==> src/rtl/dbus_initiator.sv <==
// Data-bus master: 2-deep request FIFO, one access in flight, local error responses.
// Optional DBUS_ALIGN_CHECK_EN rejects misaligned addresses instead of masking addr[1:0].
module dbus_initiator #(
  parameter int unsigned READ_LATENCY = 1,
  parameter logic [31:0] VALID = 32'h0000_0800,
  parameter logic [31:0] HEX   = 32'hF000_0000,
  parameter logic [31:0] LEDR  = 32'hF000_0004,
  parameter logic [31:0] LEDG  = 32'hF000_0008,
  parameter logic [31:0] KEY   = 32'hF000_0010,
  parameter logic [31:0] SW    = 32'hF000_0014
) (
  input  logic        clk,
  input  logic        reset,
  input  logic        req_valid,
  output logic        req_ready,
  input  logic        req_wr,
  input  logic [31:0] req_addr,
  input  logic [31:0] req_wdata,
  output logic        rsp_valid,
  input  logic        rsp_ready,
  output logic [31:0] rsp_rdata,
  output logic        rsp_err,
  output logic [31:0] dbus_addr,
  output logic        dbus_wren,
  output logic [31:0] dbus_wdata,
  input  logic [31:0] dbus_in
);

  typedef enum logic [1:0] {IDLE, ISSUE, WAIT, RESP} state_t;

  // ISSUE plus the WAIT cycles must total READ_LATENCY address cycles.
  localparam logic [1:0] WAIT_INIT = (READ_LATENCY > 1) ? 2'(READ_LATENCY - 2) : 2'd0;

  state_t      state;
  logic [1:0]  wait_cnt;

  logic        wr_q    [2];
  logic [31:0] addr_q  [2];
  logic [31:0] wdata_q [2];
  logic        wr_ptr;
  logic        rd_ptr;
  logic [1:0]  count;
  logic        push;
  logic        pop;

  logic        head_wr;
  logic [31:0] head_addr;
  logic [31:0] head_wdata;
  logic [31:0] bus_addr;
  logic        aligned;
  logic        legal;

  assign req_ready = (count != 2'd2);
  assign push      = req_valid && req_ready;
  assign pop       = (state == IDLE) && (count != 2'd0);

  always_ff @(posedge clk) begin
    if (push) begin
      wr_q[wr_ptr]    <= req_wr;
      addr_q[wr_ptr]  <= req_addr;
      wdata_q[wr_ptr] <= req_wdata;
    end
  end

  always_ff @(posedge clk) begin
    if (reset) begin
      wr_ptr <= 1'b0;
      rd_ptr <= 1'b0;
      count  <= 2'd0;
    end else begin
      if (push) wr_ptr <= ~wr_ptr;
      if (pop)  rd_ptr <= ~rd_ptr;
      case ({push, pop})
        2'b10:   count <= count + 2'd1;
        2'b01:   count <= count - 2'd1;
        default: count <= count;
      endcase
    end
  end

  always_comb begin
    head_wr    = wr_q[rd_ptr];
    head_addr  = addr_q[rd_ptr];
    head_wdata = wdata_q[rd_ptr];
`ifdef DBUS_ALIGN_CHECK_EN
    aligned  = (head_addr[1:0] == 2'b00);
    bus_addr = head_addr;
`else
    aligned  = 1'b1;
    bus_addr = head_addr & 32'hFFFF_FFFC;
`endif
    legal = 1'b0;
    if (aligned) begin
      if (bus_addr < VALID)
        legal = 1'b1;
      else if (head_wr)
        legal = (bus_addr == HEX) || (bus_addr == LEDR) || (bus_addr == LEDG);
      else
        legal = (bus_addr == KEY) || (bus_addr == SW);
    end
  end

  always_ff @(posedge clk) begin
    if (reset) begin
      state      <= IDLE;
      wait_cnt   <= 2'd0;
      rsp_valid  <= 1'b0;
      rsp_rdata  <= '0;
      rsp_err    <= 1'b0;
      dbus_addr  <= '0;
      dbus_wren  <= 1'b0;
      dbus_wdata <= '0;
    end else begin
      case (state)
        IDLE: begin
          if (count != 2'd0) begin
            if (legal) begin
              dbus_addr  <= bus_addr;
              dbus_wren  <= head_wr;
              dbus_wdata <= head_wr ? head_wdata : '0;
              state      <= ISSUE;
            end else begin
              rsp_err   <= 1'b1;
              rsp_rdata <= '0;
              rsp_valid <= 1'b1;
              state     <= RESP;
            end
          end
        end
        ISSUE: begin
          if (dbus_wren) begin
            dbus_wren  <= 1'b0;
            dbus_addr  <= '0;
            dbus_wdata <= '0;
            rsp_err    <= 1'b0;
            rsp_rdata  <= '0;
            rsp_valid  <= 1'b1;
            state      <= RESP;
          end else if (READ_LATENCY == 1) begin
            rsp_rdata <= dbus_in;
            rsp_err   <= 1'b0;
            dbus_addr <= '0;
            rsp_valid <= 1'b1;
            state     <= RESP;
          end else begin
            wait_cnt <= WAIT_INIT;
            state    <= WAIT;
          end
        end
        WAIT: begin
          if (wait_cnt == 2'd0) begin
            rsp_rdata <= dbus_in;
            rsp_err   <= 1'b0;
            dbus_addr <= '0;
            rsp_valid <= 1'b1;
            state     <= RESP;
          end else begin
            wait_cnt <= wait_cnt - 2'd1;
          end
        end
        RESP: begin
          if (rsp_ready) begin
            rsp_valid <= 1'b0;
            rsp_err   <= 1'b0;
            rsp_rdata <= '0;
            state     <= IDLE;
          end
        end
        default: state <= IDLE;
      endcase
    end
  end

endmodule

==> config.mk <==
export PLATFORM = asap7
export DESIGN_NAME = dbus_initiator
export DESIGN_NICKNAME = d
export VERILOG_FILES = /design/src/rtl/dbus_initiator.sv
export SDC_FILE = /design/constraint.sdc
export NUM_CORES = 1
export LEC_CHECK = 0
export ABC_AREA = 1
export ABC_CLOCK_PERIOD_IN_PS = 441
export BUFFER_PORTS_ARGS = -buffer_cell BUFx2_ASAP7_75t_R
export CORE_ASPECT_RATIO = 0.7
export CORE_UTILIZATION = 40
export CORNER = TC
export DETAILED_ROUTE_END_ITERATION = 10
export SKIP_LAST_GASP = 1
export SLEW_MARGIN = 20
export SYNTH_ARGS = -nofsm -noshare
export SYNTH_HDL_FRONTEND = slang
export SYNTH_SLANG_ARGS = --single-unit
==> constraint.sdc <==
# times in ps, capacitances in fF
create_clock -name clk -period 441 [get_ports clk]
set_input_delay 22.05 -clock clk [delete_from_list [all_inputs] [get_ports clk]]
set_output_delay 22.05 -clock clk [all_outputs]
set_load 5 [all_outputs]
# After elaboration in Yosys (flattened, before gate mapping)
# Memories as Yosys holds them, arrays and structs flattened. A register that Yosys moved wholly into a read port is not among the register bits.
# Index checks and enable logic that the tools add are counted.
# classes
eq_ne,17
addsub,3
n_lt_le_gt_ge,1
n_mux,41
n_reduce_logical,17
bitwise_logic,3
# op_table
operator,count
2-to-1 mux 32 bit,12
equality test 30 bit (second input constant),5
one-hot mux 32 bit (4 select lines),1
one-hot mux 32 bit (3 select lines),1
one-hot mux 32 bit (2 select lines),1
less-than comparator 32 x 12 -> 1 bit (second input constant),1
2-to-1 mux 1 bit,17
!= test 2 bit (second input constant),6
AND reduction 4 bit,3
2-to-1 mux 2 bit,4
one-hot mux 1 bit (4 select lines),2
one-hot mux 2 bit (4 select lines),1
equality test 2 bit (second input constant),3
AND reduction 3 bit,2
nonzero test 2 bit,3
equality test 2 x 1 -> 1 bit (second input constant),2
zero test 2 bit,2
one-hot mux 2 bit (2 select lines),1
subtractor 2 x 1 -> 2 bit (second input constant),2
logical OR 1 bit,3
NOT 1 bit,3
nonzero test 3 bit,1
adder 2 x 1 -> 2 bit (second input constant),1
logical AND 1 bit,2
3 further kinds,3
# word_totals
elab_cells,96
register_bits,107
memories,3
in_bits,101
output_inout_bits,100
ram_bits,130
# mem_list
memory,depth,width,rd,rd_clocked_by_memory_dff,wr,line,text
addr_q,2,32,1,1,1,38,logic [31:0] addr_q [2];
wdata_q,2,32,1,1,1,39,logic [31:0] wdata_q [2];
wr_q,2,1,1,1,1,37,logic wr_q [2];

# Depth between registers and ports, before layout
# Gate-level depths: netlist (run 1).
# depth
word_depth,8
depth_mapped,14
mapped_depth_nobuf,11

# Worst setup path after synthesis (run 1)
# Ideal clock, no wire load.
# synth_path
kind,register -> register
startpoint,reg with a tool-made name
endpoint,reg dbus_wdata[2]
path_slack_ps,100.4
stages_incl_launch_ff,14
synth_period_minus_slack_ps,340.6
path_buffers,4
setup_ps,21.6
arrival_time_ps,318.9
required_ps,419.4
path_cell_list,DFFHQNx1 -> BUFx12f -> BUFx12f -> BUFx12f -> NAND2x2 -> OAI21x1 -> NAND3x1 -> NOR2x1 -> NAND3x1 -> AOI21x1 -> OAI21x1 -> BUFx6f -> OAI21x1 -> AOI21x1
# synth_lines
element,line,text
end signal: assignment,120,dbus_wdata <= head_wr ? head_wdata : '0;
end: declaration,25,"output logic [31:0] dbus_wdata,"

==> results of run 1 <==
## how the worst max path moves through the flow
stage | to | cells past startpoint
after floorplan | dbus_wdata[2]$_SDFFE_PP0P_ | 13
after global placement | rsp_rdata[31]$_SDFFE_PP0P_ | 12
after detailed placement | rsp_rdata[15]$_SDFFE_PP0P_ | 12
after CTS | rsp_rdata[15]$_SDFFE_PP0P_ | 13
after global routing | rsp_rdata[15]$_SDFFE_PP0P_ | 14
final | rsp_rdata[13]$_SDFFE_PP0P_ | 14
## logic make-up after synthesis
family	Yosys count	share of synthesized area
buffers and inverters	223	0.09262
other	1	0.0002735
AND/OR/NAND/NOR	404	0.2453
flip-flops	232	0.4230
AO/OA/AOI/OAI	374	0.2388
## final cells by class
cell class	instances	area share
clock buffers	22	0.02719
clock inverters	1	0.0003568
inverters	135	0.02940
multi-input cells	778	0.3790
flip-flops and latches	232	0.3312
well taps	122	0.01741
tie cells	2	0.0004281
repair buffers	580	0.2151
## critical path: cells and delay by family, from the launching register on
kind	cells	cell delay [ps]
buffers and inverters	5	137
and+or+nand+nor	5	91
AOI/OAI and AO/OA	4	83
DFF	1	78
## power by group through the flow
stage	Combinational, W	Clock [W]	Sequential (W)
floorplan	0.000644	0	0.000915
global placement	0.000711	0	0.000924
detailed placement	0.000714	0	0.000924
CTS	0.000808	0.000488	0.000904
global route	0.000874	0.000505	0.000908
finish	0.000831	0.000480	0.000902
## flip-flops by register name (all words and copies together) (netlist names), named ones only
signal / count
rd_ptr: 1
state: 2
rsp_valid: 1
dbus_wdata: 32
dbus_addr: 30
wr_q: 2
wdata_q: 64
addr_q: 60
rsp_err: 1
rsp_rdata: 32
wr_ptr: 1
count: 2
wait_cnt: 2
dbus_wren: 1
## layer usage
layer | track usage | vias to the layer above | wire, um
M7 | 0 | - | 0
M6 | 0 | 0 | 0
M5 | 0.01884 | 0 | 133
M4 | 0.01925 | 127 | 252
M3 | 0.1547 | 481 | 1513
M2 | 0.2088 | 6250 | 1491
M1 | - | 4959 | -
## cells in the mapped netlist, drive strengths merged
cell      n  share of area
AO21    178          0.097
AOI21    84          0.061
NOR2    263           0.14
DFFHQN  232           0.42
OA211    20          0.015
AND2     10         0.0055
INV     135          0.037
OAI22     1        0.00091
AOI22     8         0.0073
BUF      88          0.055
NAND3    45          0.045
AND3      8         0.0044
TIELO     1        0.00027
OAI21    49          0.036
OA21     34          0.022
NOR3      2         0.0020
OR3       2         0.0011
NAND2    74          0.043
## stage by stage
stage               hold WS (ps)  area, sq um  instances  worst slack (ps)
floorplan                  30.25        160.0       1235             100.4
global placement           48.33        172.3       1493             26.00
detailed placement         48.56        172.3       1493             21.92
CTS                       -38.07        200.2       1822             7.897
global route               3.145        204.3       1872             3.358
finish                     4.783        204.3       1872             19.29
## what timing repair did
item / 4_1_cts / 5_1_grt
endpoints found under the hold margin: 163 / 21
setup endpoints to repair: 0 / 22
hold buffers: 306 / 45
setup buffers: 0 / 4
==> metrics.md, run 1 <==
| Metric | Value |
|---|---|
| Worst R2R Path Depth | `14` |
| Slew @ Worst Pin | `181.8 ps` |
| Type of the worst min-delay path | `in2reg` |
| DR pass1 iterations | `3` |
| Core area | `393.1 sq um` |
| Clock Power Share | `0.217` |
| Initial core utilization | `0.4069` |
| RSZ-0062 raised after global routing | `no` |
| Vias in the first global route | `10930` |
| Clock transition at the registers of the reported paths | `17 ps` |
| Multi-input gate area | `77.43 sq um` |
| Reg power frac | `0.407` |
| Most frequent cells in the layout | `547 x BUFx2, 261 x NOR2x1, 231 x DFFHQNx1, 178 x AO21x1, 132 x INVx1` |
| Share of cells above drive strength 1 | `0.3880` |
| Via count | `11817` |
| Global route overflow | `0` |
| Hold Path Sink | `state[0]$_SDFFE_PP0P_` |
| Min cycle time layout | `421.7 ps` |
| FF+latch area | `67.68 sq um` |
| Mapped Avg Cell Area | `0.1296 sq um` |
| CTS Buffer Depth | `3` |
| DR vias/cell | `6.313` |
| PortBufs | `196` |
| Post-synthesis sequential element count | `232` |
| Final Cycle Share | `0.9563` |
| Max-cap viol count | `0` |
| Wirelength, routed | `3391 um` |
| GP Congestion | `0.5399` |
| DRC viols | `0` |
| HPWL after detailed placement | `2109 um` |
| Crit-path cells | `BUFx3, BUFx6f, NAND2x1, NAND2x1, NOR2x1, OAI21x1, INVx1, NOR3x1, OAI21x1, OAI21x1, BUFx6f, AOI21x1, BUFx2, NOR2x1` |
| Die Wd | `25.90 um` |
| Max-slew violations | `0` |
| Netlist cell types | `26` |
| # clock sinks | `232` |
| Rows | `61` |
| Slowest cell on crit path | `DFFHQNx3` |
| Total Routing Usage GR | `0.08216` |
| CTS root buf | `BUFx8` |
| Diodes inserted | `0` |
| Crit. End Element | `flop` |
| Top Ports | `201` |
| Peak supply drop | `0.003797 V` |
| P&R area growth vs syn | `27.76%` |
| H-tree lvl count | `1` |
| ANT nets after route | `0` |
| Outcome | `completed` |
| Post-synthesis sequential area ratio | `0.4230` |
| Standby leakage power | `173.9 nW` |
| Pwr dens | `10830 nW/um^2` |
| Final #Nets | `1844` |
| Max Freq | `2.371 GHz` |
| Worst R2R End | `rsp_rdata[13]$_SDFFE_PP0P_` |
| Clock Latency Late Sink | `85 ps` |
| Sw Share | `0.3515` |
| Worst setup path class | `reg2reg` |
| Cells resized by post-CTS repair | `0` |
| Synthesized cell area | `159.9 sq um` |
| CTS tree | `built` |
| WL per Instance | `1.811 um` |
| Tot Pwr | `0.002213 W` |
| Commonest non-fill, non-tap cell in the layout | `BUFx2` |
| Post-Route Utilization | `0.5198` |
| Psw | `0.0007779 W` |
| Die area | `485.1 sq um` |
| First-pass GRT wire length | `5289 um` |
| Initial DRC Count | `169` |
| Final Hold Fails | `0` |
| Setup TNS | `0 ps` |
| Final setup fails | `0` |
| Reg-to-reg setup timing slack | `19 ps` |
| Largest net degree at the start of global routing | `103` |
| Combinational share of power | `0.376` |
| Cell mode on critical path | `OAI21x1` |
| Synthesis warning total | `1` |
| Critical path startpoint category | `flop` |
| Syn Inst Count | `1234` |
| Worst Path Required | `509 ps` |
| Hold_sp | `rsp_ready` |
| Internal power | `0.001435 W` |
| Worst hold stages | `5` |
| Fill cells | `2009` |
| Num CTS Buffers | `14` |
| Die H | `18.73 um` |
| Crit path largest cell delay | `78 ps` |
| Clock skew | `9.607 ps` |
| Arr. time, crit path | `490 ps` |
| Relative slew margins | `0.4320` |
| Largest fanout on the critical path | `40` |
Note: power is estimated with default switching activity, not from simulation.
==> run 2: changes to the inputs <==
ABC_CLOCK_PERIOD_IN_PS = 440   (was 441)
CORE_UTILIZATION = 50   (was 40)
PLACE_DENSITY = 0.73   (was not set)
clock period = 440 ps   (was 441 ps; I/O delays follow)
==> run 2 against run 1 <==
Effect of this change: via count rose by 0.21%; cell area fell by 0.52%; largest power group unchanged; register-to-register slack improved by 3 ps.
==> metrics.md, run 2 (same netlist as run 1, synthesis figures left out) <==
| Metric | Value |
|---|---|
| Outcome | `completed (unchanged)` |
| Most frequent cells in the layout | `546 x BUFx2, 261 x NOR2x1, 231 x DFFHQNx1, 178 x AO21x1, 132 x INVx1 (was 547 x BUFx2, 261 x NOR2x1, 231 x DFFHQNx1, 178 x AO21x1, 132 x INVx1)` |
| Min cycle time layout | `417.3 ps (was 421.7 ps)` |
| Worst Path Required | `508 ps (was 509 ps)` |
| Max-slew violations | `0 (unchanged)` |
| Worst R2R End | `rsp_rdata[30]$_SDFFE_PP0P_ (was rsp_rdata[13]$_SDFFE_PP0P_)` |
| Final Hold Fails | `0 (unchanged)` |
| Final setup fails | `0 (unchanged)` |
| CP Capture Point | `rsp_rdata[30]$_SDFFE_PP0P_ (was rsp_rdata[13]$_SDFFE_PP0P_)` |
| Critical path startpoint category | `flop (unchanged)` |
| Relative slew margins | `0.3308 (was 0.4320)` |
| CTS Buffer Depth | `3 (unchanged)` |
| Crit. End Element | `flop (unchanged)` |
| Worst setup path class | `reg2reg (unchanged)` |
| P&R area growth vs syn | `27.09% (was 27.76%)` |
| Type of the worst min-delay path | `in2reg (unchanged)` |
| Slew @ Worst Pin | `214.1 ps (was 181.8 ps)` |
| Clock Latency Late Sink | `83 ps (was 85 ps)` |
| Via count | `11842 (was 11817)` |
| Die H | `16.96 um (was 18.73 um)` |
| WL M3 | `1538 um (was 1513 um)` |
| DRC viols | `0 (unchanged)` |
| Global route overflow | `0 (unchanged)` |
| FF+latch area | `67.68 sq um (unchanged)` |
| # clock sinks | `232 (unchanged)` |
| Die Wd | `23.38 um (was 25.90 um)` |
| Max-cap viol count | `0 (unchanged)` |
| Commonest non-fill, non-tap cell in the layout | `BUFx2 (unchanged)` |
| Standby leakage power | `172.2 nW (was 173.9 nW)` |
| CTS root buf | `BUFx8 (unchanged)` |
| Final Cycle Share | `0.9484 (was 0.9563)` |
| Tot Pwr | `0.002247 W (was 0.002213 W)` |
| Largest regs | `wdata_q (64), addr_q (60) (unchanged)` |
| Largest register FFs | `64 (unchanged)` |
| Clock transition at the registers of the reported paths | `18 ps (was 17 ps)` |
| Multi-input gate area | `77.43 sq um (unchanged)` |
| Pwr dens | `11050 nW/um^2 (was 10830 nW/um^2)` |
| Fill cells | `1566 (was 2009)` |
| Rows | `55 (was 61)` |
| Diodes inserted | `0 (unchanged)` |
| Clock skew | `8.586 ps (was 9.607 ps)` |
| Hold_sp | `dbus_in[19] (was rsp_ready)` |
| Core area | `316.8 sq um (was 393.1 sq um)` |
| Post-Route Utilization | `0.6417 (was 0.5198)` |
| M4 wire length | `264 um (was 252 um)` |
| WL per Instance | `1.750 um (was 1.811 um)` |
| Initial DRC Count | `311 (was 169)` |
| Peak supply drop | `0.005763 V (was 0.003797 V)` |
| Vias in the first global route | `11090 (was 10930)` |
| PortBufs | `196 (unchanged)` |
| Max Freq | `2.396 GHz (was 2.371 GHz)` |
| GP Congestion | `0.5351 (was 0.5399)` |
| DR vias/cell | `6.408 (was 6.313)` |
| Num CTS Buffers | `14 (unchanged)` |
| WL M2 | `1306 um (was 1491 um)` |
| HPWL after detailed placement | `1952 um (was 2109 um)` |
| CTS tree | `built (unchanged)` |
| Worst R2R Path Depth | `13 (was 14)` |
| Final #Nets | `1831 (was 1844)` |
| Arr. time, crit path | `485 ps (was 490 ps)` |
| Wirelength, routed | `3234 um (was 3391 um)` |
| RSZ-0062 raised after global routing | `no (unchanged)` |
| H-tree lvl count | `1 (unchanged)` |
| Die area | `396.6 sq um (was 485.1 sq um)` |
| Top Ports | `201 (unchanged)` |
| DR pass1 iterations | `4 (was 3)` |
| Share of cells above drive strength 1 | `0.3838 (was 0.3880)` |
| Largest fanout on the critical path | `24 (was 40)` |
| ANT nets after route | `0 (unchanged)` |
| Worst hold stages | `5 (unchanged)` |
| Largest reg by FF count | `wdata_q (unchanged)` |
| Total Routing Usage GR | `0.09767 (was 0.08216)` |
| Setup TNS | `0 ps (unchanged)` |
| Reg-to-reg setup timing slack | `23 ps (was 19 ps)` |
| Initial core utilization | `0.5050 (was 0.4069)` |
| Largest net degree at the start of global routing | `127 (was 103)` |
| First-pass GRT wire length | `5255 um (was 5289 um)` |
==> run 2: cell types whose count changed in the layout (fill, tap and decap cells not counted), sizes merged <==
cell,change
CKINVDC,+1
BUF,-12
INV,-1
==> run 2: worst min-delay path by stage <==
stage                                 endpoint  slack, ps
floorplan              addr_q[0][25]$_DFFE_PP_         30
global placement        addr_q[1][9]$_DFFE_PP_         48
finish              rsp_rdata[19]$_SDFFE_PP0P_          1
global route             state[0]$_SDFFE_PP0P_       0.02
detailed placement      addr_q[1][9]$_DFFE_PP_         48
CTS                 rsp_rdata[18]$_SDFFE_PP0P_        -36
==> run 2: per-layer routing <==
metal	vias to the layer above	part of all wire	GRT usage
M7	-	0	0
M6	0	0	0
M5	0	0.039	0.02308
M4	130	0.082	0.01994
M3	583	0.48	0.1960
M2	6195	0.40	0.2366
M1	4934	-	-
==> run 2: cell type report <==
| type | instances | area share |
|---|---|---|
| inverters | 135 | 0.03056 |
| multi-input cells | 778 | 0.3809 |
| tie cells | 2 | 0.0004304 |
| repair buffers | 567 | 0.2079 |
| clock buffers | 23 | 0.03084 |
| clock inverters | 1 | 0.0005738 |
| flip-flops and latches | 232 | 0.3330 |
| well taps | 110 | 0.01578 |
==> run 2: timing repair <==
action                                  CTS  global route
resized for setup                         0             2
hold endpoints to repair                163            27
endpoints found under the setup margin    0            28
setup buffers                             0             1
hold buffers                            300            49
==> run 2: critical path: stages, from the launching register on <==
cell	delay, ps
DFFHQNx3	90
CKINVDCx8	31
NAND2x1	16
NAND2x1	30
NOR2x1	22
OAI21x1	20
INVx1	15
NOR3x1	16
OAI21x1	20
OAI21x1	23
BUFx4	55
AOI21x1	17
BUFx2	25
NOR2x1	11
==> run 2: metrics by stage <==
step | setup slack [ps] | hold WS (ps) | instances | instance area [sq um]
after floorplan | 99.45 | 30.20 | 1235 | 160.0
after global placement | 29.60 | 48.16 | 1474 | 171.1
after detailed placement | 24.60 | 48.40 | 1474 | 171.1
after CTS | 10.06 | -36.44 | 1798 | 199.4
after global routing | 4.568 | 0.02465 | 1848 | 203.3
final | 22.71 | 1.262 | 1848 | 203.3
==> run 2: where the power goes <==
group / switching [W] / total [W] / internal (W) / leakage, nW
Clock: 0.000221 / 0.000523 / 0.000302 / 9.87
Sequential: 0.0000885 / 0.000905 / 0.000816 / 52.6
Combinational: 0.000469 / 0.000819 / 0.000350 / 110
Total: 0.000778 / 0.00225 / 0.00147 / 172
